The PDK used here is ASAP7 with modified .lib files: the timing, capacitance and power values were changed, while the .lef, .gds and wire RC files are unchanged. All results below are for the modified .lib, and differ from what the original PDK gives.

### src/rtl/k005297_cmdreg.sv
// CPU command/status register block for the K005297 bubble controller.
// Launches page read/write requests into the controller FSM and reports their outcome to the CPU.
module k005297_cmdreg #(
    parameter int              PAGE_W = 12,
    parameter int              TO_W   = 16,
    parameter logic [TO_W-1:0] TO_VAL = 16'hFFFF
) (
    input  logic              i_MCLK,
    input  logic              i_RST,
    input  logic              i_CLK2M_PCEN_n,
    input  logic              i_CPU_CS_n,
    input  logic              i_CPU_WR_n,
    input  logic              i_CPU_RD_n,
    input  logic [1:0]        i_CPU_ADDR,
    input  logic [7:0]        i_CPU_DIN,
    output logic [7:0]        o_CPU_DOUT,
    output logic              o_IRQ_n,
    output logic              o_CMDREG_RDREQ,
    output logic              o_CMDREG_WRREQ,
    output logic [PAGE_W-1:0] o_PAGE_NUM,
    input  logic              i_CMD_ACCEPTED_n,
    input  logic              i_CMDREG_RST_n,
    input  logic              i_FSMERR_RESTART_n,
    input  logic              i_SYS_RUN_FLAG,
    input  logic              i_SYS_ERR_FLAG
);

    typedef enum logic [1:0] {ST_IDLE, ST_PEND, ST_ACTIVE} state_t;

    state_t            state_q, state_d;
    logic [2:0]        strb_meta_q, strb_meta_d;
    logic [2:0]        strb_sync_q, strb_sync_d;
    logic              wr_hi_q, wr_hi_d;
    logic              rd_hi_q, rd_hi_d;
    logic              rdreq_q, rdreq_d;
    logic              wrreq_q, wrreq_d;
    logic              ien_q, ien_d;
    logic [PAGE_W-1:0] page_q, page_d;
    logic [TO_W-1:0]   wd_q, wd_d;
    logic              done_q, done_d;
    logic              err_q, err_d;
    logic              illegal_q, illegal_d;
    logic              timeout_q, timeout_d;
    logic              irqpend_q, irqpend_d;
    logic              run_q, run_d;
    logic              sys_err_q, sys_err_d;
    logic              irq_n_q, irq_n_d;
    logic [7:0]        dout_q, dout_d;

    logic       busy, tick, wr_hi, rd_hi, wr_commit, status_clr;
    logic       done_set, err_set, illegal_set, timeout_set;
    logic [7:0] status, rd_data;

    assign busy       = (state_q != ST_IDLE);
    assign tick       = ~i_CLK2M_PCEN_n;
    // Synchronised strobes are ordered {CS, WR, RD}; the end of a strobe is the rising edge of the OR.
    assign wr_hi      = strb_sync_q[2] | strb_sync_q[1];
    assign rd_hi      = strb_sync_q[2] | strb_sync_q[0];
    assign wr_commit  = wr_hi & ~wr_hi_q;
    assign status_clr = rd_hi & ~rd_hi_q & (i_CPU_ADDR == 2'd3);
    assign status     = {irqpend_q, run_q, sys_err_q, timeout_q, illegal_q, err_q, done_q, busy};

    always_comb begin
        rd_data = 8'hFF;
        case (i_CPU_ADDR)
            2'd0: rd_data = {ien_q, 5'b0, wrreq_q, rdreq_q};
            2'd1: rd_data = page_q[7:0];
            2'd2: rd_data = 8'(page_q[PAGE_W-1:8]);
            2'd3: rd_data = status;
            default: rd_data = 8'hFF;
        endcase
    end

    always_comb begin
        state_d     = state_q;
        strb_meta_d = {i_CPU_CS_n, i_CPU_WR_n, i_CPU_RD_n};
        strb_sync_d = strb_meta_q;
        wr_hi_d     = wr_hi;
        rd_hi_d     = rd_hi;
        rdreq_d     = rdreq_q;
        wrreq_d     = wrreq_q;
        ien_d       = ien_q;
        page_d      = page_q;
        wd_d        = wd_q;
        run_d       = run_q;
        sys_err_d   = sys_err_q;
        done_set    = 1'b0;
        err_set     = 1'b0;
        illegal_set = 1'b0;
        timeout_set = 1'b0;

        if (wr_commit) begin
            case (i_CPU_ADDR)
                2'd0: begin
                    ien_d = i_CPU_DIN[7];
                    if (busy || (i_CPU_DIN[0] && i_CPU_DIN[1])) begin
                        illegal_set = 1'b1;
                    end else if (i_CPU_DIN[0] ^ i_CPU_DIN[1]) begin
                        if (run_q && !sys_err_q) begin
                            rdreq_d = i_CPU_DIN[0];
                            wrreq_d = i_CPU_DIN[1];
                            wd_d    = '0;
                            state_d = ST_PEND;
                        end else begin
                            err_set = 1'b1;
                        end
                    end
                end
                2'd1: begin
                    if (busy) illegal_set = 1'b1;
                    else      page_d[7:0] = i_CPU_DIN;
                end
                2'd2: begin
                    if (busy) illegal_set = 1'b1;
                    else      page_d[PAGE_W-1:8] = i_CPU_DIN[PAGE_W-9:0];
                end
                default: ;
            endcase
        end

        // FSM strobes are only meaningful on 2 MHz enable ticks; aborts outrank acceptance and completion.
        if (tick) begin
            run_d     = i_SYS_RUN_FLAG;
            sys_err_d = i_SYS_ERR_FLAG;
            if (busy) begin
                if (!i_FSMERR_RESTART_n || !i_SYS_RUN_FLAG) begin
                    rdreq_d = 1'b0;
                    wrreq_d = 1'b0;
                    err_set = 1'b1;
                    state_d = ST_IDLE;
                end else if (state_q == ST_PEND) begin
                    if (!i_CMD_ACCEPTED_n) begin
                        state_d = ST_ACTIVE;
                    end else begin
                        wd_d = wd_q + TO_W'(1);
                        if ((TO_VAL != '0) && (wd_d == TO_VAL)) begin
                            rdreq_d     = 1'b0;
                            wrreq_d     = 1'b0;
                            err_set     = 1'b1;
                            timeout_set = 1'b1;
                            state_d     = ST_IDLE;
                        end
                    end
                end else if (!i_CMDREG_RST_n) begin
                    rdreq_d  = 1'b0;
                    wrreq_d  = 1'b0;
                    done_set = 1'b1;
                    state_d  = ST_IDLE;
                end
            end
        end

        done_d    = (done_q    & ~status_clr) | done_set;
        err_d     = (err_q     & ~status_clr) | err_set;
        illegal_d = (illegal_q & ~status_clr) | illegal_set;
        timeout_d = (timeout_q & ~status_clr) | timeout_set;
        irqpend_d = (irqpend_q & ~status_clr) | done_set | err_set;
        irq_n_d   = ~(irqpend_q & ien_q);
        dout_d    = (!strb_sync_q[2] && !strb_sync_q[0]) ? rd_data : 8'hFF;
    end

    always_ff @(posedge i_MCLK) begin
        if (i_RST) begin
            state_q     <= ST_IDLE;
            strb_meta_q <= 3'b111;
            strb_sync_q <= 3'b111;
            wr_hi_q     <= 1'b1;
            rd_hi_q     <= 1'b1;
            rdreq_q     <= 1'b0;
            wrreq_q     <= 1'b0;
            ien_q       <= 1'b0;
            page_q      <= '0;
            wd_q        <= '0;
            done_q      <= 1'b0;
            err_q       <= 1'b0;
            illegal_q   <= 1'b0;
            timeout_q   <= 1'b0;
            irqpend_q   <= 1'b0;
            run_q       <= 1'b0;
            sys_err_q   <= 1'b0;
            irq_n_q     <= 1'b1;
            dout_q      <= 8'hFF;
        end else begin
            state_q     <= state_d;
            strb_meta_q <= strb_meta_d;
            strb_sync_q <= strb_sync_d;
            wr_hi_q     <= wr_hi_d;
            rd_hi_q     <= rd_hi_d;
            rdreq_q     <= rdreq_d;
            wrreq_q     <= wrreq_d;
            ien_q       <= ien_d;
            page_q      <= page_d;
            wd_q        <= wd_d;
            done_q      <= done_d;
            err_q       <= err_d;
            illegal_q   <= illegal_d;
            timeout_q   <= timeout_d;
            irqpend_q   <= irqpend_d;
            run_q       <= run_d;
            sys_err_q   <= sys_err_d;
            irq_n_q     <= irq_n_d;
            dout_q      <= dout_d;
        end
    end

    assign o_CPU_DOUT     = dout_q;
    assign o_IRQ_n        = irq_n_q;
    assign o_CMDREG_RDREQ = rdreq_q;
    assign o_CMDREG_WRREQ = wrreq_q;
    assign o_PAGE_NUM     = page_q;

endmodule

### config.mk
export PLATFORM = asap7
export DESIGN_NAME = k005297_cmdreg
export DESIGN_NICKNAME = d
export VERILOG_FILES = /design/src/rtl/k005297_cmdreg.sv
export SDC_FILE = /design/constraint.sdc
export NUM_CORES = 1
export LEC_CHECK = 0
export ABC_AREA = 1
export ABC_CLOCK_PERIOD_IN_PS = 440
export BUFFER_PORTS_ARGS = -buffer_cell BUFx3_ASAP7_75t_R
export CORE_ASPECT_RATIO = 1.2
export CORE_MARGIN = 1.5
export CORE_UTILIZATION = 45
export CORNER = TC
export DETAILED_ROUTE_END_ITERATION = 7
export PLACE_DENSITY = 0.77
export SLEW_MARGIN = 20
export SYNTH_ARGS = -nofsm -noshare
export SYNTH_HDL_FRONTEND = slang
export SYNTH_SLANG_ARGS = --single-unit
export TC_NLDM_LIB_FILES = /design/modified/asap7sc7p5t_AO_RVT_TT_nldm_211120.lib /design/modified/asap7sc7p5t_INVBUF_RVT_TT_nldm_220122.lib /design/modified/asap7sc7p5t_OA_RVT_TT_nldm_211120.lib /design/modified/asap7sc7p5t_SIMPLE_RVT_TT_nldm_211120.lib /design/modified/asap7sc7p5t_SEQ_RVT_TT_nldm_220123.lib
### constraint.sdc
# times in ps, capacitances in fF
create_clock -name i_MCLK -period 440 [get_ports i_MCLK]
set_input_delay 88 -clock i_MCLK [delete_from_list [all_inputs] [get_ports i_MCLK]]
set_output_delay 88 -clock i_MCLK [all_outputs]
set_load 1 [all_outputs]
### asap7_excerpts/config.mk
# Some lines of asap7/config.mk
# A value set with ?= is a default, which the design's own settings replace.
export DONT_USE_CELLS          = *x1p*_ASAP7* *xp*_ASAP7*
export DONT_USE_CELLS          += SDF* ICG*
export MIN_ROUTING_LAYER       ?= M2
export MIN_CLK_ROUTING_LAYER   ?= M4
export MAX_ROUTING_LAYER       ?= M7
### asap7_excerpts/tech.lef
# Some lines of asap7/lef/asap7_tech_1x_201209.lef
LAYER M1
  TYPE ROUTING ;
  DIRECTION VERTICAL ;
  PITCH 0.036 ;
  WIDTH 0.018 ;
END M1
LAYER M2
  TYPE ROUTING ;
  DIRECTION HORIZONTAL ;
  WIDTH 0.018 ;
  PITCH 0.045 0.036 ;
END M2
LAYER M3
  TYPE ROUTING ;
  DIRECTION VERTICAL ;
  PITCH 0.036 ;
  WIDTH 0.018 ;
END M3
LAYER M4
  TYPE ROUTING ;
  DIRECTION HORIZONTAL ;
  PITCH 0.048 ;
  WIDTH 0.024 ;
END M4
LAYER M5
  TYPE ROUTING ;
  DIRECTION VERTICAL ;
  PITCH 0.048 ;
  WIDTH 0.024 ;
END M5
LAYER M6
  TYPE ROUTING ;
  DIRECTION HORIZONTAL ;
  PITCH 0.064 ;
  WIDTH 0.032 ;
END M6
LAYER M7
  TYPE ROUTING ;
  DIRECTION VERTICAL ;
  PITCH 0.064 ;
  WIDTH 0.032 ;
  TYPE ROUTING ;
  DIRECTION VERTICAL ;
END M7
# Some lines of asap7/lef/asap7sc7p5t_28_R_1x_220121a.lef
SITE asap7sc7p5t
  CLASS CORE ;
  SIZE 0.054 BY 0.270 ;
END asap7sc7p5t
### asap7_excerpts/setRC.tcl
# Some lines of asap7/setRC.tcl
# kohm/um and fF/um, for estimates until the routed wires are extracted.
set_layer_rc -layer M2 -resistance 4.62311E-02 -capacitance 1.84542E-01
set_layer_rc -layer M3 -resistance 3.63251E-02 -capacitance 1.53955E-01
set_layer_rc -layer M4 -resistance 2.03083E-02 -capacitance 1.89434E-01
set_layer_rc -layer M5 -resistance 1.93005E-02 -capacitance 1.71593E-01
set_layer_rc -layer M6 -resistance 1.18619E-02 -capacitance 1.76146E-01
set_layer_rc -layer M7 -resistance 1.25311E-02 -capacitance 1.47030E-01
set_wire_rc -signal -resistance 3.23151E-02 -capacitance 1.73323E-01
set_wire_rc -clock -resistance 5.13971E-02 -capacitance 1.44549E-01
### asap7_excerpts/modified/cells.lib
/* modified .lib: these are not the original PDK's values */
/* Excerpt of the modified library that the flow read. Cells: for some kinds of gate, the type with
   the most instances after synthesis of run 1. Some cells of the worst setup path after layout of
   run 1 are included. Some of that path's arcs have their delay table, with only the index points
   near the path's slews and loads. The other tables are samples, cut to their first index points.
   All files have the units and conditions of the first. Other cells, attributes and tables are
   omitted. */
/* /design/modified/asap7sc7p5t_AO_RVT_TT_nldm_211120.lib (modified) */
library (asap7sc7p5t_AO_RVT_TT_nldm_211120) {
  delay_model : table_lookup;
  capacitive_load_unit (1,ff);
  leakage_power_unit : "1pW";
  time_unit : "1ps";
  voltage_unit : "1V";
  input_threshold_pct_fall : 50;
  input_threshold_pct_rise : 50;
  nom_voltage : 0.7;
  output_threshold_pct_fall : 50;
  output_threshold_pct_rise : 50;
  slew_lower_threshold_pct_fall : 10;
  slew_lower_threshold_pct_rise : 10;
  slew_upper_threshold_pct_fall : 90;
  slew_upper_threshold_pct_rise : 90;
  lu_table_template (delay_template_7x7_x1) {
    variable_1 : input_net_transition;
    variable_2 : total_output_net_capacitance;
  }
  power_lut_template (power_template_7x7_x1) {
    variable_1 : input_transition_time;
    variable_2 : total_output_net_capacitance;
  }
  cell (AO21x1_ASAP7_75t_R) {
    area : 0.08748;
    leakage_power () {
      value : 135.893;
    }
    pin (Y) {
      direction : output;
      function : "(A1 * A2) + (B)";
      max_capacitance : 46.08;
      timing () {
        related_pin : "A1";
        timing_sense : positive_unate;
        timing_type : combinational;
        cell_rise (delay_template_7x7_x1) {
          index_1 ("40, 80");
          index_2 ("0.72, 1.44");
          values ( \
            "18.5662, 21.2553", \
            "22.1361, 24.9058" \
          );
        }
      }
      internal_power () {
        related_pin : "B";
        when : "(!A1 * !A2)";
        rise_power (power_template_7x7_x1) {
          index_1 ("5, 10, 20");
          index_2 ("0.72, 1.44, 2.88");
          values ( \
            "0.156662, 0.162945, 0.16809", \
            "0.150214, 0.156142, 0.161476", \
            "0.143896, 0.148893, 0.155623" \
          );
        }
      }
    }
    pin (A1) {
      direction : input;
      capacitance : 0.639429;
    }
    pin (A2) {
      direction : input;
      capacitance : 0.655523;
    }
    pin (B) {
      direction : input;
      capacitance : 0.656348;
    }
  }
}
/* /design/modified/asap7sc7p5t_INVBUF_RVT_TT_nldm_220122.lib (modified) */
library (asap7sc7p5t_INVBUF_RVT_TT_nldm_211120) {
  lu_table_template (delay_template_7x7_x1) {
    variable_1 : input_net_transition;
    variable_2 : total_output_net_capacitance;
  }
  power_lut_template (power_template_7x7_x1) {
    variable_1 : input_transition_time;
    variable_2 : total_output_net_capacitance;
  }
  cell (BUFx2_ASAP7_75t_R) {
    area : 0.0729;
    leakage_power () {
      value : 81.8556;
    }
    pin (Y) {
      direction : output;
      function : "A";
      max_capacitance : 92.16;
      timing () {
        related_pin : "A";
        timing_sense : positive_unate;
        timing_type : combinational;
        cell_rise (delay_template_7x7_x1) {
          index_1 ("5, 10");
          index_2 ("1.44, 2.88, 5.76");
          values ( \
            "16.6249, 19.8799, 25.7453", \
            "18.3701, 21.5566, 27.5295" \
          );
        }
      }
    }
    pin (A) {
      direction : input;
      capacitance : 0.448794;
    }
  }
  cell (INVx1_ASAP7_75t_R) {
    area : 0.04374;
    leakage_power () {
      value : 56.7863;
    }
    pin (Y) {
      direction : output;
      function : "!A";
      max_capacitance : 46.08;
      timing () {
        related_pin : "A";
        timing_sense : negative_unate;
        timing_type : combinational;
        cell_fall (delay_template_7x7_x1) {
          index_1 ("10, 20, 40");
          index_2 ("0.72, 1.44");
          values ( \
            "7.86728, 10.3628", \
            "10.3082, 13.6418", \
            "13.5344, 18.1791" \
          );
        }
      }
      internal_power () {
        related_pin : "A";
        rise_power (power_template_7x7_x1) {
          index_1 ("5, 10");
          index_2 ("0.72, 1.44, 2.88");
          values ( \
            "0.114281, 0.117272, 0.119292", \
            "0.109263, 0.112084, 0.112948" \
          );
        }
      }
    }
    pin (A) {
      direction : input;
      capacitance : 0.700519;
    }
  }
}
/* /design/modified/asap7sc7p5t_OA_RVT_TT_nldm_211120.lib (modified) */
library (asap7sc7p5t_OA_RVT_TT_nldm_211120) {
  lu_table_template (delay_template_7x7_x1) {
    variable_1 : input_net_transition;
    variable_2 : total_output_net_capacitance;
  }
  cell (OA21x2_ASAP7_75t_R) {
    area : 0.10206;
    leakage_power () {
      value : 142.258;
    }
    pin (Y) {
      direction : output;
      function : "(A1 * B) + (A2 * B)";
      max_capacitance : 92.16;
      timing () {
        related_pin : "A1";
        timing_sense : positive_unate;
        timing_type : combinational;
        cell_fall (delay_template_7x7_x1) {
          index_1 ("10, 20");
          index_2 ("1.44, 2.88, 5.76");
          values ( \
            "29.6378, 33.7404, 40.519", \
            "32.6157, 36.7135, 43.4961" \
          );
        }
      }
    }
    pin (A1) {
      direction : input;
      capacitance : 0.554684;
    }
    pin (A2) {
      direction : input;
      capacitance : 0.584891;
    }
    pin (B) {
      direction : input;
      capacitance : 0.572654;
    }
  }
}
/* /design/modified/asap7sc7p5t_SIMPLE_RVT_TT_nldm_211120.lib (modified) */
library (asap7sc7p5t_SIMPLE_RVT_TT_nldm_211120) {
  lu_table_template (delay_template_7x7_x1) {
    variable_1 : input_net_transition;
    variable_2 : total_output_net_capacitance;
  }
  cell (AND2x2_ASAP7_75t_R) {
    area : 0.08748;
    leakage_power () {
      value : 77.8887;
    }
    pin (Y) {
      direction : output;
      function : "(A * B)";
      max_capacitance : 92.16;
      timing () {
        related_pin : "A";
        timing_sense : positive_unate;
        timing_type : combinational;
        cell_fall (delay_template_7x7_x1) {
          index_1 ("40, 80");
          index_2 ("1.44, 2.88");
          values ( \
            "32.0602, 35.2617", \
            "42.0096, 45.4473" \
          );
        }
      }
    }
    pin (A) {
      direction : input;
      capacitance : 0.560658;
    }
    pin (B) {
      direction : input;
      capacitance : 0.610534;
    }
  }
  cell (NAND2x1_ASAP7_75t_R) {
    area : 0.08748;
    leakage_power () {
      value : 82.112;
    }
    pin (Y) {
      direction : output;
      function : "(!A) + (!B)";
      max_capacitance : 46.08;
    }
    pin (A) {
      direction : input;
      capacitance : 1.02979;
    }
    pin (B) {
      direction : input;
      capacitance : 1.02994;
    }
  }
  cell (NAND3x1_ASAP7_75t_R) {
    area : 0.16038;
    pin (Y) {
      direction : output;
      function : "(!A) + (!B) + (!C)";
      max_capacitance : 46.08;
      timing () {
        related_pin : "A";
        timing_sense : negative_unate;
        timing_type : combinational;
        cell_rise (delay_template_7x7_x1) {
          index_1 ("10, 20, 40");
          index_2 ("5.76, 11.52, 23.04");
          values ( \
            "31.8424, 54.5236, 99.597", \
            "35.312, 58.0152, 103.218", \
            "42.4769, 65.3224, 110.525" \
          );
        }
      }
    }
    pin (A) {
      direction : input;
      capacitance : 1.34532;
    }
    pin (B) {
      direction : input;
      capacitance : 1.31074;
    }
    pin (C) {
      direction : input;
      capacitance : 1.25632;
    }
  }
  cell (NOR2x1_ASAP7_75t_R) {
    area : 0.08748;
    leakage_power () {
      value : 91.9103;
    }
    pin (Y) {
      direction : output;
      function : "(!A * !B)";
      max_capacitance : 46.08;
      timing () {
        related_pin : "A";
        timing_sense : negative_unate;
        timing_type : combinational;
        cell_rise (delay_template_7x7_x1) {
          index_1 ("5, 10, 20");
          index_2 ("0.72, 1.44");
          values ( \
            "8.54645, 11.13", \
            "9.93105, 12.535", \
            "12.1294, 15.0269" \
          );
        }
      }
    }
    pin (A) {
      direction : input;
      capacitance : 1.21165;
    }
    pin (B) {
      direction : input;
      capacitance : 1.23079;
    }
  }
  cell (OR3x1_ASAP7_75t_R) {
    area : 0.08748;
    leakage_power () {
      value : 75.0777;
    }
    pin (Y) {
      direction : output;
      function : "(A) + (B) + (C)";
      max_capacitance : 46.08;
      timing () {
        related_pin : "A";
        timing_sense : positive_unate;
        timing_type : combinational;
        cell_rise (delay_template_7x7_x1) {
          index_1 ("5, 10, 20");
          index_2 ("0.72, 1.44");
          values ( \
            "16.6309, 20.4562", \
            "18.7255, 22.5436", \
            "22.3193, 26.1466" \
          );
        }
      }
    }
    pin (A) {
      direction : input;
      capacitance : 0.556018;
    }
    pin (B) {
      direction : input;
      capacitance : 0.519878;
    }
    pin (C) {
      direction : input;
      capacitance : 0.520147;
    }
  }
  cell (XOR2x2_ASAP7_75t_R) {
    area : 0.16038;
    leakage_power () {
      value : 150.756;
    }
    pin (Y) {
      direction : output;
      function : "(A * !B) + (!A * B)";
      max_capacitance : 92.16;
      timing () {
        related_pin : "A";
        timing_sense : positive_unate;
        timing_type : combinational;
        when : "!B";
        cell_rise (delay_template_7x7_x1) {
          index_1 ("5, 10");
          index_2 ("1.44, 2.88, 5.76");
          values ( \
            "25.0851, 29.3394, 36.6306", \
            "26.3987, 30.6501, 37.9412" \
          );
        }
      }
    }
    pin (A) {
      direction : input;
      capacitance : 0.782711;
    }
    pin (B) {
      direction : input;
      capacitance : 0.826226;
    }
  }
}
/* /design/modified/asap7sc7p5t_SEQ_RVT_TT_nldm_220123.lib (modified) */
library (asap7sc7p5t_SEQ_RVT_TT_nldm_220123) {
  lu_table_template (delay_template_7x7) {
    variable_1 : input_net_transition;
    variable_2 : total_output_net_capacitance;
  }
  power_lut_template (passive_power_template_7x1) {
    variable_1 : input_transition_time;
  }
  cell (DFFHQNx1_ASAP7_75t_R) {
    area : 0.2916;
    leakage_power () {
      value : 215.953;
    }
    pin (QN) {
      direction : output;
      function : "IQN";
      max_capacitance : 46.08;
      timing () {
        related_pin : "CLK";
        timing_sense : non_unate;
        timing_type : rising_edge;
        cell_rise (delay_template_7x7) {
          index_1 ("20, 40");
          index_2 ("0.72, 1.44, 2.88");
          values ( \
            "45.6452, 49.9395, 56.9242", \
            "50.398, 54.6941, 61.6839" \
          );
        }
      }
    }
    pin (CLK) {
      direction : input;
      capacitance : 0.469989;
      internal_power () {
        when : "(!D * !QN)";
        fall_power (passive_power_template_7x1) {
          index_1 ("5, 10, 20");
          values ( \
            "0.711558, 0.707302, 0.699987" \
          );
        }
      }
    }
    pin (D) {
      direction : input;
      capacitance : 0.553234;
    }
    ff (IQN,IQNN) {
      clocked_on : "CLK";
      next_state : "!D";
    }
  }
}
(results with the modified .lib)
[Cells and area after synthesis of run 1, for the excerpt's cell types]
Cells by type
  INVx1: number 63, area 2.756 um^2
  DFFHQNx1: number 57, area 16.621 um^2
  AO21x1: number 34, area 2.974 um^2
  AND2x2: number 23, area 2.012 um^2
  NOR2x1: number 23, area 2.012 um^2
  NAND2x1: number 20, area 1.750 um^2
  OA21x2: number 13, area 1.327 um^2
  OR3x1: number 10, area 0.875 um^2
  BUFx2: number 10, area 0.729 um^2
  NAND3x1: number 8, area 1.283 um^2
  XOR2x2: number 2, area 0.321 um^2
  other types (17): number 83, area 10.410 um^2
  total: number 346, area 43.069 um^2

[Worst setup path after layout of run 1, arc by arc]
Loads are pin plus wire capacitance. Wire resistance can move a delay away from a plain table lookup.
Launch
  kind: reg-to-reg
  clock arrival at the launching flip-flop: 58.0 ps
Arcs
  DFFHQNx1: timing arc CLK->QN, edges rise->rise, wire delay to the input 0.0 ps, slew at the input 28.8 ps, load capacitance 1.39 fF, arc delay 51.7 ps, arrival at the output 109.7 ps
  INVx1: timing arc A->Y, edges rise->fall, wire delay to the input 0.0 ps, slew at the input 21.2 ps, load capacitance 1.18 fF, arc delay 12.6 ps, arrival at the output 122.4 ps
  OA21x2: timing arc A1->Y, edges fall->fall, wire delay to the input 0.1 ps, slew at the input 13.6 ps, load capacitance 3.07 fF, arc delay 35.1 ps, arrival at the output 157.6 ps
  AND2x2: timing arc B->Y, edges fall->fall, wire delay to the input 0.4 ps, slew at the input 20.3 ps, load capacitance 12.36 fF, arc delay 42.8 ps, arrival at the output 200.8 ps
  AND2x2: timing arc A->Y, edges fall->fall, wire delay to the input 2.0 ps, slew at the input 49.7 ps, load capacitance 2.08 fF, arc delay 35.9 ps, arrival at the output 238.6 ps
  NAND3x1: timing arc A->Y, edges fall->rise, wire delay to the input 0.2 ps, slew at the input 13.4 ps, load capacitance 10.28 fF, arc delay 50.4 ps, arrival at the output 289.2 ps
  AND2x2: timing arc B->Y, edges rise->rise, wire delay to the input 0.8 ps, slew at the input 105.1 ps, load capacitance 7.38 fF, arc delay 51.3 ps, arrival at the output 341.4 ps
  AO21x1: timing arc A1->Y, edges rise->rise, wire delay to the input 2.0 ps, slew at the input 41.2 ps, load capacitance 0.74 fF, arc delay 18.7 ps, arrival at the output 362.1 ps
  AND2x2: timing arc B->Y, edges rise->rise, wire delay to the input 0.1 ps, slew at the input 9.7 ps, load capacitance 0.58 fF, arc delay 18.8 ps, arrival at the output 381.0 ps
At the end point
  arrival time: 381.0 ps
  data required time: 486.3 ps
  path slack: 105.2 ps

(results with the modified .lib)
==> results.txt, run 1 <==
CTS buffer count - 9
Buf/Inv on CP - 1
Largest net degree at the start of global routing - 19
Slew Limit Fails - 0
Final wirelength - 759 um
Critical path's slowest cell - DFFHQNx1
Worst hold start - strb_meta_q[1]
Dpl cell area - 48.26 um^2
Filler instances - 496
Clock network power share - 32.1%
IR drop worst, VDD - 1.476 mV
Worst hold path depth - 1
Worst R2R End - wd_q[7]
Worst path most repeated cell - AND2x2
Vias - 2907
CTS tree - built
Root Buffer - BUFx2
Fmax - 2987 MHz
Clock Pin Slew Worst Setup and Hold Paths - 31 ps
R2R cell count - 8
Slew headroom - 62.87%
Crit path launch type - register
Antenna viol nets, final - 0
Critical Path AT - 381 ps
Synth unique cells - 28
Site Rows - 39
Non-Filler Instances - 471
Fin area - 49.51 um^2
Flop-to-flop setup slack - 105 ps
Hpwl dp - 604.5 um
Fin util - 52.77%
Dominant synthesized flop cell - DFFHQNx1
Hold Path Sink - strb_sync_q[1]
Final min period - 334.8 ps
Fin nets - 409
Setup WS pre-CTS - 89.41 ps
Mapped Area - 43.07 um^2
Cell family with most CP delay - simple AND/OR/NAND/NOR gates
Top post-synthesis cells by area - DFFHQNx1, AO21x1, INVx1
RSZ-0062 raised after global routing - false
Hold Buf Count CTS - 0
Share of layout cells above drive strength 1 - 32.57%
Synth area leader - DFFHQNx1
FF-to-FF Start - strb_sync_q[2]
Initial core utilization - 45.91%
Placed insts - 455
Internal - 0.2382 mW
H-tree level count - 3
Critical path depth - 8
# IOs - 44
Crit path max fanout - 15
Final GP Congestion - 0.5217
Switching power total - 0.06896 mW
Ys async rst share - 0%
Area grow syn2layout - 14.96%
Share of the synthesized area in the top cell type - 38.59%
Die area - 163.6 um^2
Core area - 93.82 um^2
Register area share after synthesis - 38.59%
Wirelength per Cell - 1.611 um
# Post-CTS Setup Buffers - 0
Vias in the first global route - 2871
Crit Path Class - reg2reg
Power Density - 6205 nW/um^2
Worst-Margin Slew - 118.8 ps
CTS-repair resized insts - 0
Yosys warning count - 1
Count leader, synth - INVx1
Number of diodes - 0
Max clock buf depth - 2
Setup crit end kind - register
Die Wd - 11.93 um
First-pass GRT wire length - 1.260 mm
Mapped Avg Cell Area - 0.1245 um^2
# clock sinks - 57
Vias per cell - 6.172
Period utilisation layout - 76.09%
Sequential fraction of design power - 62.1%
Skew-Pair Late Insertion Delay - 59 ps
Comb power frac - 5.9%
Final WS setup - 105.2 ps
HP Class - reg2reg
Drt drc - 0
Yosys reg bits - 57
DR pass1 iterations - 4
Setup TNS Final - 0 ps
Initial DRC count - 122
Status - finished, final reports clean
Grt total ovfl - 0
Worst-case clock skew - 6.244 ps
Tot GR Track Use - 5.941%
Max-Cap Viols - 0
Commonest cells post-synth - INVx1, DFFHQNx1, AO21x1, AND2x2, NOR2x1
Final Hold Fails - 0
Cells along the critical path - INVx1, OA21x2, AND2x2, AND2x2, NAND3x1, AND2x2, AO21x1, AND2x2
Die Y - 13.72 um
Switching Share - 22.44%
CP peak stage delay - 52 ps
# port buffers - 43
Leak - 40.35 nW
Gate Count Post-Synth - 346
Final setup viols - 0
Req. time, crit path - 486 ps
Mapped Nets - 367
[stage by stage]
stage               total power, mW  hold WS (ps)
finish                       0.3072         34.90
global route                 0.3138         35.71
CTS                          0.3078         35.44
detailed placement           0.2172         41.33
global placement             0.2171         41.27
floorplan                    0.2108         41.00
[power by group through the flow]
| stage | clock, mW | sequential, mW | combinational [mW] |
|---|---|---|---|
| floorplan | 0 | 0.199 | 0.0119 |
| global placement | 0 | 0.199 | 0.0181 |
| detailed placement | 0 | 0.199 | 0.0182 |
| CTS | 0.0989 | 0.191 | 0.0182 |
| global route | 0.104 | 0.191 | 0.0189 |
| finish | 0.0985 | 0.191 | 0.0181 |
[sequential cells by signal, indices dropped and copies added, names as in the netlist, 2 cells and up]
register / flops
strb_meta_q: 3
wd_q: 16
o_PAGE_NUM: 12
strb_sync_q: 3
o_CPU_DOUT: 8
state_q: 2
[worst max path at each step]
stage / start / endpoint
global route: strb_sync_q[2] / wd_q[6]
finish: strb_sync_q[2] / wd_q[7]
global placement: i_CPU_ADDR[0] / wd_q[7]
CTS: strb_sync_q[2] / wd_q[7]
detailed placement: i_CPU_ADDR[0] / wd_q[15]
floorplan: i_CPU_ADDR[0] / wd_q[8]
[worst reg2reg max path, stage delays in order, from the launching register on]
cell and delay (ps):
DFFHQNx1 52, INVx1 13, OA21x2 35, AND2x2 43
AND2x2 38, NAND3x1 51, AND2x2 52, AO21x1 21
AND2x2 19
[final cells by class]
| type | count | area, um^2 | area share (%) |
|---|---|---|---|
| inverters | 65 | 2.872 | 5.801 |
| well taps | 78 | 2.274 | 4.594 |
| flip-flops and latches | 57 | 16.62 | 33.57 |
| clock buffers | 11 | 0.9040 | 1.826 |
| multi-input cells | 211 | 22.58 | 45.61 |
| clock inverters | 5 | 0.3499 | 0.7067 |
| repair buffers | 44 | 3.907 | 7.892 |
[cell usage in the layout (no fill, tap or decap)]
cell      count
AOI211x1      3
OAI21x1       1
INVx2         5
INVx4         2
AOI21x1      18
NOR2x1       23
DFFHQNx1     57
XOR2x2        2
AO31x2        6
OA21x2       13
INVx1        63
AND3x1       14
BUFx2         9
XOR2x1        1
NAND2x2       1
AND2x2       23
AO32x1        2
BUFx3        43
NAND2x1      20
AO21x1       34
OR3x1        10
NAND3x1       8
BUFx6f        2
AO221x1       9
NOR2x2        5
OA211x2      12
AOI22x1       1
OR2x2         3
NOR3x1        1
AND3x2        1
BUFx4         1
[cell families (layout without fill, tap and decap cells)]
logic type             Yosys count  after routing  synth area share (%)
buffers and inverters           78            125                 8.971
flip-flops                      57             57                 38.59
AND/OR/NAND/NOR                109            109                 24.51
XOR/XNOR                         3              3                 1.151
AO/OA/AOI/OAI                   99             99                 26.78
[layer usage]
layer  vias to the layer above  GRT usage [%]  wire length, um
M7                           -              0                0
M1                        1223              -                -
M6                           0              0                0
M5                           0          2.510               28
M4                          31          1.725               73
M3                         144          12.68              388
M2                        1509          11.85              269
Power figures use the tool's default switching activity.
==> inputs of run 2 (changes only) <==
--- a/config.mk
+++ b/config.mk
@@ -6,7 +6,7 @@
 export NUM_CORES = 1
 export LEC_CHECK = 0
 export ABC_AREA = 1
-export ABC_CLOCK_PERIOD_IN_PS = 440
+export ABC_CLOCK_PERIOD_IN_PS = 350
 export BUFFER_PORTS_ARGS = -buffer_cell BUFx3_ASAP7_75t_R
 export CORE_ASPECT_RATIO = 1.2
 export CORE_MARGIN = 1.5
==> constraint.sdc (replaced) <==
# times in ps, capacitances in fF
create_clock -name i_MCLK -period 350 [get_ports i_MCLK]
set_input_delay 70 -clock i_MCLK [delete_from_list [all_inputs] [get_ports i_MCLK]]
set_output_delay 70 -clock i_MCLK [all_outputs]
set_load 1 [all_outputs]
(results with the modified .lib)
==> results.txt, run 2 (same netlist as run 1, synthesis figures left out) <==
Status - finished, final reports clean
Final Hold Fails - 0 (unchanged)
Die Y - 13.72 um (unchanged)
Worst path most repeated cell - AND2x2
Worst-Margin Slew - 76.90 ps (-41.94 ps)
Internal - 0.3345 mW (+40%)
Slew headroom - 75.97% (+13 points)
Most frequent cells in the layout - INVx1, DFFHQNx1, BUFx3
IR drop worst, VDD - 2.963 mV (+100%)
Slew Limit Fails - 0 (unchanged)
Switching Share - 20.73% (-1.7 points)
Crit path max fanout - 9 (-6)
Initial core utilization - 45.91% (unchanged)
Max clock buf depth - 2 (unchanged)
# IOs - 44 (unchanged)
Vias - 2892 (-0.52%)
Die area - 163.6 um^2 (unchanged)
Share of layout cells above drive strength 1 - 33.08% (+0.51 points)
Most common cell after layout, fill and taps aside - INVx1
CP peak stage delay - 51 ps (about the same)
Crit Path Class - reg2reg
Grt total ovfl - 0 (unchanged)
Largest register FFs - 16 (unchanged)
Setup crit end kind - register
Crit path launch type - register
First-pass GRT wire length - 1.297 mm (+2.9%)
Max-Cap Viols - 0 (unchanged)
Req. time, crit path - 397 ps (-89 ps)
Worst-case clock skew - 5.939 ps (-0.3050 ps)
Clock Pin Slew Worst Setup and Hold Paths - 30 ps (about the same)
Wire length on M3 - 395 um (+1.8%)
Leak - 41.03 nW (+1.7%)
Critical Path AT - 352 ps (-29 ps)
Area grow syn2layout - 16.39%
Wirelength per Cell - 1.650 um (+2.4%)
Reg with most FFs - wd_q
Hold Buf Count CTS - 0 (unchanged)
Setup TNS Final - 0 ps (unchanged)
Initial DRC count - 119 (-2.5%)
RSZ-0062 raised after global routing - false
Fmax - 3276 MHz (+9.7%)
Filler instances - 495 (-0.20%)
Setup WS pre-CTS - 41.50 ps (-47.90 ps)
Number of diodes - 0 (unchanged)
Skew-Pair Late Insertion Delay - 59 ps (about the same)
Final WS setup - 44.79 ps (-60.43 ps)
Cells along the critical path - INVx1, NOR2x1, AND2x2, INVx1, NOR2x1, INVx2, AND2x2, AO21x1, AND2x2
Final hold slack - 37.80 ps (+2.899 ps)
Area of the multi-input gates - 22.58 um^2 (unchanged)
H-tree level count - 3 (unchanged)
Register Area - 16.62 um^2 (unchanged)
Drt drc - 0 (unchanged)
Vias in the first global route - 2825 (-1.6%)
Critical path's slowest cell - DFFHQNx1
Period utilisation layout - 87.20% (+11 points)
DR pass1 iterations - 3 (-1)
Antenna viol nets, final - 0 (unchanged)
Sequential fraction of design power - 56.8% (-5.3 points)
Die Wd - 11.93 um (unchanged)
Final setup viols - 0 (unchanged)
HP Class - in2reg
Largest net degree at the start of global routing - 32 (+13)
Final min period - 305.2 ps (-29.57 ps)
# Post-CTS Setup Buffers - 0 (unchanged)
Placed insts - 458 (+0.66%)
Comb power frac - 5.3% (-0.6 points)
Vias per cell - 6.101 (-1.1%)
DR WL M4 - 72 um (-1.4%)
CTS tree - built
Tot GR Track Use - 6.108% (+0.17 points)
Site Rows - 39 (unchanged)
Hpwl dp - 605.2 um (+0.12%)
Final GP Congestion - 0.5580 (+7.0%)
Cell family with most CP delay - simple AND/OR/NAND/NOR gates
Switching power total - 0.08752 mW (+27%)
Clock network power share - 37.9% (+5.8 points)
Core area - 93.82 um^2 (unchanged)
Non-Filler Instances - 474 (+0.64%)
Tot Pwr - 0.4221 mW (+37%)
Buf/Inv on CP - 3 (+2)
Final wirelength - 782 um (+3.0%)
CTS-repair resized insts - 0 (unchanged)
Power Density - 8421 nW/um^2 (+36%)
CTS buffer count - 9 (unchanged)
# port buffers - 43 (unchanged)
DR top layer - M5
Wire length on M2 - 283 um (+5.2%)
Root Buffer - BUFx2
Fin nets - 412 (+0.73%)
# clock sinks - 57 (unchanged)
==> run 2: cell types whose count changed in the layout (fill, tap and decap cells not counted) <==
cell	change
BUFx3	+4
BUFx6f	-2
INVx4	-1
BUFx16f	+2
==> run 2: stage by stage <==
| stage | instance area (um^2) | util [%] |
|---|---|---|
| detailed placement | 48.46 | 51.65 |
| CTS | 50.13 | 53.43 |
| global placement | 48.46 | 51.65 |
| global route | 50.13 | 53.43 |
| finish | 50.13 | 53.43 |
| floorplan | 43.07 | - |
==> run 2: final timing paths <==
check / from / endpoint / slack [ps] / cells past startpoint
worst min-delay path: i_CPU_WR_n / strb_meta_q[1] / 38 / 2
worst min register to register: strb_meta_q[1] / strb_sync_q[1] / 41 / 1
worst max register to register: state_q[1] / wd_q[13] / 45 / 9
worst max-delay path: state_q[1] / wd_q[13] / 45 / 9
==> run 2: area by class of cell <==
class / instances / area share (%)
Timing Repair Buffer: 47 / 8.202
Clock inverter: 4 / 0.5236
Sequential cell: 57 / 33.16
Inverter: 65 / 5.730
Tap cell: 78 / 4.538
Clock buffer: 12 / 2.792
Multi-Input combinational cell: 211 / 45.06
==> run 2: routing by layer <==
metal / up-vias / global-route usage, %
M3: 139 / 12.51
M2: 1495 / 12.85
M1: 1228 / -
M6: 0 / 0
M5: 0 / 2.486
M4: 30 / 1.850
M7: - / 0
==> run 2: power by group through the flow <==
stage / clock network [mW] / logic [mW] / registers (mW)
2_1_floorplan: 0 / 0.0149 / 0.250
3_3_place_gp: 0 / 0.0226 / 0.250
3_5_place_dp: 0 / 0.0227 / 0.250
4_1_cts: 0.161 / 0.0228 / 0.240
5_1_grt: 0.168 / 0.0236 / 0.240
6_report: 0.160 / 0.0226 / 0.240
==> inputs of run 3 (changes only) <==
--- a/config.mk
+++ b/config.mk
@@ -5,14 +5,14 @@
 export SDC_FILE = /design/constraint.sdc
 export NUM_CORES = 1
 export LEC_CHECK = 0
-export ABC_AREA = 1
-export ABC_CLOCK_PERIOD_IN_PS = 350
+export ABC_CLOCK_PERIOD_IN_PS = 290
 export BUFFER_PORTS_ARGS = -buffer_cell BUFx3_ASAP7_75t_R
 export CORE_ASPECT_RATIO = 1.2
 export CORE_MARGIN = 1.5
 export CORE_UTILIZATION = 45
 export CORNER = TC
 export DETAILED_ROUTE_END_ITERATION = 7
+export MAX_ROUTING_LAYER = M5
 export PLACE_DENSITY = 0.77
 export SLEW_MARGIN = 20
 export SYNTH_ARGS = -nofsm -noshare
==> constraint.sdc (replaced) <==
# times in ps, capacitances in fF
create_clock -name i_MCLK -period 290 [get_ports i_MCLK]
set_input_delay 58 -clock i_MCLK [delete_from_list [all_inputs] [get_ports i_MCLK]]
set_output_delay 58 -clock i_MCLK [all_outputs]
set_load 1 [all_outputs]
(results with the modified .lib)
==> results.txt, run 3 <==
Status - finished, violations left
Failing checks - negative setup slack
H-tree level count - 3 (unchanged)
Gate Count Post-Synth - 327 (-5.5%)
Initial core utilization - 46.65% (+0.75 points)
Max clock buf depth - 2 (unchanged)
Area grow syn2layout - 27.82%
Hold Path Sink - state_q[1]
Worst R2R End - timeout_q
Vias per cell - 6.330 (+3.7%)
Final WS setup - -21.22 ps (-66.01 ps)
Period utilisation layout - 107.3% (+20 points)
Largest net degree at the start of global routing - 22 (-31%)
DR pass1 iterations - 3 (unchanged)
Leak - 45.37 nW (+11%)
Final min period - 311.2 ps (+6.013 ps)
Power Density - 9497 nW/um^2 (+13%)
# clock sinks - 57 (unchanged)
Setup TNS Final - -138.9 ps (-138.9 ps)
Most common cell after layout, fill and taps aside - BUFx3
Final setup viols - 11 (+11)
Setup crit end kind - register
Tot GR Track Use - 8.545% (+2.4 points)
Worst-Margin Slew - 65.95 ps (-10.94 ps)
CP peak stage delay - 69 ps (+18 ps)
Site Rows - 38 (-2.6%)
Reg with most FFs - wd_q
# port buffers - 43 (unchanged)
Largest register FFs - 16 (unchanged)
Filler instances - 469 (-5.3%)
RSZ-0062 raised after global routing - true
Fmax - 3213 MHz (-1.9%)
Worst hold path depth - 2 (unchanged)
Vias in the first global route - 3027 (+7.2%)
Yosys warning count - 1 (unchanged)
Crit Path Class - reg2reg
Dominant synthesized flop cell - DFFHQNx1
Final GP Congestion - 0.5718 (+2.5%)
IR drop worst, VDD - 2.855 mV (-3.6%)
FF-to-FF Start - wd_q[0]
Yosys reg bits - 57 (unchanged)
Grt total ovfl - 0 (unchanged)
Initial DRC count - 80 (-33%)
Dpl cell area - 51.25 um^2 (+5.7%)
Share of layout cells above drive strength 1 - 42.86% (+9.8 points)
HP Class - in2reg
Vias - 3184 (+10%)
Slew Limit Fails - 0 (unchanged)
Flop-to-flop setup slack - -21 ps (-66 ps)
# IOs - 44 (unchanged)
CTS tree - built
Worst-case clock skew - 5.779 ps (-0.1600 ps)
Core area - 89.75 um^2 (-4.3%)
Drt drc - 0 (unchanged)
Mapped Area - 41.87 um^2 (-2.8%)
Max-Cap Viols - 0 (unchanged)
Final Hold Fails - 0 (unchanged)
Skew-Pair Late Insertion Delay - 59 ps (about the same)
Top post-synthesis cells by area - DFFHQNx1, NAND2x1, OA211x2
Critical path's slowest cell - OR5x1
Antenna viol nets, final - 0 (unchanged)
Die Wd - 11.81 um (-1.0%)
Die area - 160.1 um^2 (-2.1%)
Number of diodes - 0 (unchanged)
Req. time, crit path - 335 ps (-62 ps)
Register area share after synthesis - 39.69% (+1.1 points)
Mapped Nets - 348 (-5.2%)
Hpwl dp - 634 um (+4.8%)
Wirelength per Cell - 1.614 um (-2.2%)
Final wirelength - 812 um (+3.8%)
Crit path launch type - register
Synth area leader - DFFHQNx1
R2R cell count - 6 (-3)
Die Y - 13.57 um (-1.1%)
Count leader, synth - DFFHQNx1
CTS buffer count - 9 (unchanged)
First-pass GRT wire length - 1.353 mm (+4.3%)
Crit path max fanout - 5 (-4)
Mapped Avg Cell Area - 0.1281 um^2 (+2.9%)
Synth unique cells - 34 (+21%)
Critical Path AT - 356 ps (+4 ps)
Clock Pin Slew Worst Setup and Hold Paths - 31 ps (about the same)
Root Buffer - BUFx2
Fin nets - 443 (+7.5%)
Worst hold start - i_RST
Slew headroom - 79.39% (+3.4 points)
Ys async rst share - 0% (unchanged)
Share of the synthesized area in the top cell type - 39.69% (+1.1 points)
Commonest cells post-synth - DFFHQNx1, INVx1, NAND2x1, OR3x1
Fin area - 53.52 um^2 (+6.8%)
Cells along the critical path - OR5x1, OR4x1, XOR2x2, AND5x2, NAND2x2, OAI21x1
Most frequent cells in the layout - BUFx3, DFFHQNx1, INVx1
run 3: cell count changes after synthesis, sizes merged, moves of 8 or more:
cell   delta
AND2     -17
AND3      -8
AO21     -16
BUF       +9
INV      -22
NAND2    +18
NAND3     -8
NOR2     -19
OAI21     +8
OR2       +9
OR3      +12
OR4      +12
run 3: report_power, final:
group | switching, mW | internal (mW) | total (mW)
combinational | 0.0159 | 0.0180 | 0.0339
sequential | 0.00148 | 0.288 | 0.290
clock | 0.0887 | 0.0959 | 0.185
total | 0.106 | 0.402 | 0.508
run 3: repair_timing:
action                                  CTS  global route
hold buffers                              0             0
setup buffers                             7             0
pin swaps                                 6             6
gates resized for setup                   2             0
endpoints found under the setup margin    9            14
run 3: cell families after synthesis:
| group | synth area share, % |
|---|---|
| and+or+nand+nor | 26.57 |
| xor gates and xnor gates | 1.602 |
| buffers and inverters | 8.809 |
| AOI/OAI and AO/OA | 23.33 |
| DFF | 39.69 |
run 3: layout make-up:
| class | count | area, um^2 | area share (%) |
|---|---|---|---|
| tap | 76 | 2.216 | 4.141 |
| multi-input combinational | 205 | 21.62 | 40.40 |
| timing repair buffer | 106 | 9.564 | 17.87 |
| inverter | 43 | 1.895 | 3.541 |
| clock buffer | 13 | 1.371 | 2.561 |
| sequential | 57 | 16.62 | 31.05 |
| clock inverter | 3 | 0.2333 | 0.4358 |
run 3: worst max-delay path: cells and delay by family, from the launching register on:
family,cells,cell delay [ps]
AND/OR/NAND/NOR,4,186
XOR/XNOR,1,45
AO/OA/AOI/OAI,1,17
flip-flops,1,49
run 3: metrics by stage:
| step | utilization [%] | setup slack [ps] | hold slack, ps | total power [mW] | instances |
|---|---|---|---|---|---|
| 6_report | 59.63 | -21.22 | 17.66 | 0.5083 | 503 |
| 5_1_grt | 59.63 | -25.67 | 13.66 | 0.5201 | 503 |
| 4_1_cts | 59.63 | -20.25 | 16.33 | 0.5101 | 503 |
| 3_5_place_dp | 57.10 | -24.28 | 41.33 | 0.3364 | 480 |
| 3_3_place_gp | 57.10 | -23.05 | 41.09 | 0.3362 | 480 |
| 2_1_floorplan | - | -52.83 | 41.00 | 0.3224 | 327 |
run 3: layer usage:
metal,routed length (um),part of all wire [%],GRT usage [%],up-vias
M7,0,0,-,-
M6,0,0,-,0
M5,27,3.3,2.371,0
M4,79,9.7,2.700,24
M3,397,49,12.83,172
M2,309,38,14.19,1677
M1,-,-,-,1311
run 3: how the worst max path moves through the flow:
stage | startpoint | end | slack, ps | cells past startpoint
after CTS | wd_q[1] | timeout_q | -20 | 6
after global placement | wd_q[0] | timeout_q | -23 | 6
after floorplan | wd_q[0] | timeout_q | -53 | 8
after detailed placement | wd_q[0] | timeout_q | -24 | 6
final | wd_q[0] | timeout_q | -21 | 6
after global routing | wd_q[0] | timeout_q | -26 | 7
